<file path="src/rtl/serial_bus_arbiter.sv">
// Round-robin arbiter for four shift-register peripherals sharing one serial
// data line: grants a word, shifts it out MSB first, then strobes that client's latch.
module serial_bus_arbiter #(
  parameter int WIDTH        = 16,
  parameter int LATCH_CYCLES = 1
) (
  input  logic               i_CLK,
  input  logic               i_RESET,
  input  logic [3:0]         i_Req,
  input  logic [4*WIDTH-1:0] i_Data,
  output logic [3:0]         o_Ack,
  output logic [1:0]         o_Grant,
  output logic               o_Busy,
  output logic               o_SerData,
  output logic [3:0]         o_Latch
);

  localparam int CNT_W  = (WIDTH > 1) ? $clog2(WIDTH) : 1;
  localparam int LCNT_W = (LATCH_CYCLES > 1) ? $clog2(LATCH_CYCLES) : 1;

  typedef enum logic [1:0] {IDLE, SHIFT, LATCH} state_t;

  state_t              state_p0, state_nxt;
  logic [1:0]          last_p0;
  logic [1:0]          grant_p0;
  logic [WIDTH-1:0]    shreg_p0;
  logic [CNT_W-1:0]    bit_cnt_p0;
  logic [LCNT_W-1:0]   lat_cnt_p0;
  logic                ser_p0;

  logic [1:0]          sel;
  logic                grant_en;
  logic [3:0]          ack;
  logic [WIDTH-1:0]    word_sel;

  // First requester after the last served client, wrapping so it comes last.
  function automatic logic [1:0] rr_pick(input logic [3:0] req, input logic [1:0] last);
    logic [1:0] k;
    rr_pick = last;
    for (int i = 4; i >= 1; i--) begin
      k = last + 2'(i);
      if (req[k]) rr_pick = k;
    end
  endfunction

  always_ff @(posedge i_CLK or posedge i_RESET) begin
    if (i_RESET) state_p0 <= IDLE;
    else         state_p0 <= state_nxt;
  end

  always_comb begin
    state_nxt = state_p0;
    grant_en  = 1'b0;
    ack       = 4'b0000;
    sel       = rr_pick(i_Req, last_p0);
    word_sel  = i_Data[sel*WIDTH +: WIDTH];
    case (state_p0)
      IDLE: begin
        if (|i_Req) begin
          grant_en  = 1'b1;
          ack       = 4'b0001 << sel;
          state_nxt = SHIFT;
        end
      end
      SHIFT: if (bit_cnt_p0 == '0) state_nxt = LATCH;
      LATCH: if (lat_cnt_p0 == '0) state_nxt = IDLE;
      default: state_nxt = IDLE;
    endcase
  end

  // Capture on grant; ser_p0 already holds the MSB when SHIFT starts.
  always_ff @(posedge i_CLK or posedge i_RESET) begin
    if (i_RESET) begin
      last_p0    <= 2'd3;
      grant_p0   <= 2'd0;
      shreg_p0   <= '0;
      bit_cnt_p0 <= '0;
      lat_cnt_p0 <= '0;
      ser_p0     <= 1'b0;
    end else begin
      case (state_p0)
        IDLE: begin
          if (grant_en) begin
            shreg_p0   <= {word_sel[WIDTH-2:0], 1'b0};
            ser_p0     <= word_sel[WIDTH-1];
            grant_p0   <= sel;
            last_p0    <= sel;
            bit_cnt_p0 <= CNT_W'(WIDTH - 1);
          end
        end
        SHIFT: begin
          if (bit_cnt_p0 != '0) begin
            ser_p0     <= shreg_p0[WIDTH-1];
            shreg_p0   <= {shreg_p0[WIDTH-2:0], 1'b0};
            bit_cnt_p0 <= bit_cnt_p0 - 1'b1;
          end else begin
            ser_p0     <= 1'b0;
            lat_cnt_p0 <= LCNT_W'(LATCH_CYCLES - 1);
          end
        end
        LATCH: begin
          if (lat_cnt_p0 != '0) lat_cnt_p0 <= lat_cnt_p0 - 1'b1;
        end
        default: ser_p0 <= 1'b0;
      endcase
    end
  end

  // Ack is suppressed while reset is held so no client is acked into a cleared block.
  assign o_Ack     = i_RESET ? 4'b0000 : ack;
  assign o_Grant   = grant_p0;
  assign o_Busy    = (state_p0 != IDLE);
  assign o_SerData = ser_p0;
  assign o_Latch   = (state_p0 == LATCH) ? (4'b0001 << grant_p0) : 4'b0000;

endmodule
</file>
<file path="config.mk">
export PLATFORM = ihp-sg13g2
export DESIGN_NAME = serial_bus_arbiter
export DESIGN_NICKNAME = d
export VERILOG_FILES = /design/src/rtl/serial_bus_arbiter.sv
export SDC_FILE = /design/constraint.sdc
export NUM_CORES = 1
export LEC_CHECK = 0
export BUFFER_PORTS_ARGS = -buffer_cell sg13g2_buf_2
export CAP_MARGIN = 20
export CORE_MARGIN = 18
export CORE_UTILIZATION = 46
export CTS_BUF_LIST = sg13g2_buf_16
export CTS_CLUSTER_SIZE = 8
export DETAILED_ROUTE_END_ITERATION = 7
export PLACE_DENSITY = 0.75
export REMOVE_ABC_BUFFERS = 1
export SYNTH_ARGS = -nofsm -noshare
export SYNTH_HDL_FRONTEND = slang
export SYNTH_SLANG_ARGS = --single-unit
export TNS_END_PERCENT = 100
</file>
<file path="constraint.sdc">
create_clock -name i_CLK -period 1.1 [get_ports i_CLK]
set_input_delay 0.11 -clock i_CLK [delete_from_list [all_inputs] [get_ports i_CLK]]
set_output_delay 0.11 -clock i_CLK [all_outputs]
set_load 0.02 [all_outputs]
</file>
==> results by group <==
Status
  – Status: finished, violations left
  – Failing checks: setup timing

Setup path
  – Reg2reg start: last_p0[0]
  – Worst Setup Start Kind: flop
  – Endpoint type of the worst setup path: flop
  – CP Class: flop to flop
  – CP max stage delay: 0.20 ns
  – Worst r2r path cells: 8
  – CP startpoint: last_p0[0]
  – Worst path cell trace: buf_2 -> inv_1 -> a22oi_1 -> o21ai_1 -> buf_2 -> buf_8 -> a221oi_1 -> a221oi_1
  – Crit path to: shreg_p0[12]
  – CP Buf/Inv Count: 4
  – Crit-path leading delay family: compound AO/OA/AOI/OAI gates
  – Worst-path maximum fanout: 7
  – CP arrival: 1.17 ns
  – Slowest-stage cell, CP: dfrbpq_2
  – Reg2reg setup slack: -0.08 ns
  – Critical path depth: 8
  – Req. time, crit path: 1.09 ns
  – R2r endpoint: shreg_p0[12]

GRT
  – Vias in the first global route: 2,292
  – Largest net degree at the start of global routing: 9
  – Global-route wire length before repair: 14.3 mm
  – Congestion Overflow GR: 0
  – Gr usage total: 8.76%
  – Initial antenna violation count: 0

Power and ir drop
  – Switch share: 30.2%
  – Combinational power share: 45.0%
  – Sw power: 1.64 mW
  – Total power: 5.44 mW
  – VDD IR max: 0.00801 V
  – Static Leakage: 172 nW
  – Int Pwr: 3.80 mW
  – Clk pwr share: 17.5%
  – Power share of the sequential group: 37.5%
  – Total power per unit cell area: 1100 nW/um^2

Timing
  – Tmin final: 1.18 ns
  – Max Slew Vio Count: 0
  – Max-fanout violation count: 0
  – Final setup vio count: 20
  – Worst slew margin: 91.3%
  – Final hold vios: 0
  – Final setup margin: -0.0800 ns
  – RSZ-0062 raised after global routing: yes
  – Worst Clk Skew: 0.000946 ns
  – Fmax: 0.847 GHz
  – Final Cycle Share: 107%
  – Slew at the pin closest to its max-slew limit: 0.219 ns
  – Setup TNS: -1.10 ns

Routing
  – DRT iter0 DRCs: 181
  – Drt wl/cell: 25.2 microns
  – Via density: 5.91
  – Via count: 2,168
  – DRC errors left: 0
  – DR pass1 iterations: 4
  – Final WL: 9.25 mm
  – Routed Antenna Nets: 0

Floorplan
  – Die area: 14,600 sq um
  – I/O pin cnt: 82
  – Row count: 22
  – Tapcell Cnt: 0
  – Initial cell density of the core: 47.1%
  – Chip Width: 121 microns
  – Core area: 7030 sq um
  – Die Span Y: 121 microns

Clock tree
  – Clock Path Buffers: 2
  – CTS buffer count: 5
  – CTS tree: done
  – Clk root buf: buf_16
  – Clock insertion delay at the later pin of the skew report: 0.14 ns
  – CTS sink cnt: 26
  – Reg clk slew, reported paths: 0.02 ns
  – # H-tree levels: 2

Layout
  – Final net count: 437
  – Diode count: 0
  – Share of post-route cells with drive strength above 1: 39.2%
  – Most frequent cells in the layout: buf_2, buf_1, nor2_1, a221oi_1, dfrbpq_1
  – Most common cell after layout, fill and taps aside: buf_2
  – Area growth syn-to-layout: 49.6%

Flow run
  – # Max-Cap Violations: 0

Logic synthesis
  – Yosys top cell by area: dfrbpq_1
  – Largest cells by area after synthesis: dfrbpq_1, a221oi_1, mux2_1
  – Area share of the largest cell type after synthesis: 38.5%
  – Mapped Cells: 218
  – Post-synthesis cell type count: 30
  – Synthesized area: 3310 sq um
  – Ys Warns: 1
  – Avg Synthesized Cell Area: 15.2 sq um
  – Sequential area share after synthesis: 38.5%
  – Synthesized flop and latch total: 26

Worst hold path
  – Worst hold-check path type: input pin to flop

Place
  – Placer Congestion: 0.558
  – Final HPWL DP: 6.95 mm
  – Port Buffers: 81
-- kinds of logic after synthesis --
family / Yosys count / synth area share, %
AND/OR/NAND/NOR: 92 / 23.3
AO/OA/AOI/OAI: 57 / 21.3
buffers and inverters: 27 / 8.07
flip-flops: 26 / 38.5
multiplexers: 16 / 8.78
-- power by group through the flow --
| stage | logic (mW) | clock network, mW | registers [mW] |
|---|---|---|---|
| finish | 2.45 | 0.955 | 2.04 |
| global route | 2.67 | 0.989 | 2.07 |
| CTS | 2.17 | 0.959 | 2.04 |
| detailed placement | 2.02 | 0 | 2.03 |
| global placement | 1.99 | 0 | 2.02 |
| floorplan | 1.08 | 0 | 2.05 |
-- Yosys cell counts --
master and n:
a21o_1 5, inv_1 11, nand2_1 14, buf_4 1
buf_16 1, or2_1 2, nor3_2 1, or3_1 1
a21oi_1 12, dfrbpq_1 26, a221oi_1 29, nor3_1 9
a21oi_2 1, nand4_1 1, nand2_2 2, nor2_1 38
mux2_1 16, nor2_2 2, nor2b_1 2, nand3b_1 1
and2_1 7, nand3_1 2, nor4_1 3, buf_2 7
buf_1 4, o21ai_1 6, buf_8 2, nand2b_1 7
inv_2 1, a22oi_1 4
-- flip-flops by register name (all words and copies together) (netlist names) --
register and cells:
shreg_p0 15, bit_cnt_p0 4, last_p0 2, o_Grant 2, state_p0 2, o_SerData 1
-- worst register-to-register path: cells and delay by family, from the launching register on --
family	cells	stage delay, ns
compound gates	4	0.48
buf+inv	4	0.36
flops	1	0.20
-- timing repair --
item                                    4_1_cts  5_1_grt
cloned                                        0        0
hold endpoints to repair                      0        0
pin swaps                                    18       22
gates resized for setup                      16       25
endpoints found under the setup margin       20       23
hold buffers                                  0        0
setup buffers                                14        6
-- worst min-delay path by stage --
stage	startpoint	to	slack, ns	cells after the start
after floorplan	i_Data[57]	shreg_p0[10]	0.22	2
after global placement	i_Data[57]	shreg_p0[10]	0.29	3
after detailed placement	i_Data[57]	shreg_p0[10]	0.30	3
after CTS	i_Data[57]	shreg_p0[10]	0.15	3
after global routing	i_Data[57]	shreg_p0[10]	0.15	3
final	i_Data[57]	shreg_p0[10]	0.16	3
-- metrics by stage --
step	cell area, sq um	util (%)	cells	hold WS [ns]	setup slack (ns)
2_1_floorplan	3110	-	203	0.223	-0.270
3_3_place_gp	4350	61.9	340	0.292	-0.0508
3_5_place_dp	4350	61.9	340	0.295	-0.0876
4_1_cts	4780	68.1	361	0.151	-0.0289
5_1_grt	4940	70.4	367	0.149	-0.181
6_report	4940	70.4	367	0.161	-0.0800
-- area by class of cell --
type / instances / area, sq um
clock buffers: 5 / 227
clock inverters: 2 / 10.9
repair buffers: 157 / 1500
multi-input cells: 165 / 1860
flip-flops and latches: 26 / 1280
inverters: 12 / 70.8
fillers: 333 / 2080
-- routing by layer --
metal	vias to the layer above	wire length, microns	share of wire [%]	GRT usage (%)
Metal5	-	0	0	0
Metal4	0	275	3.0	0.197
Metal3	68	4060	44	14.1
Metal2	990	4910	53	21.7
Metal1	1110	-	-	-
No activity file was read; power rests on OpenSTA's default activity.
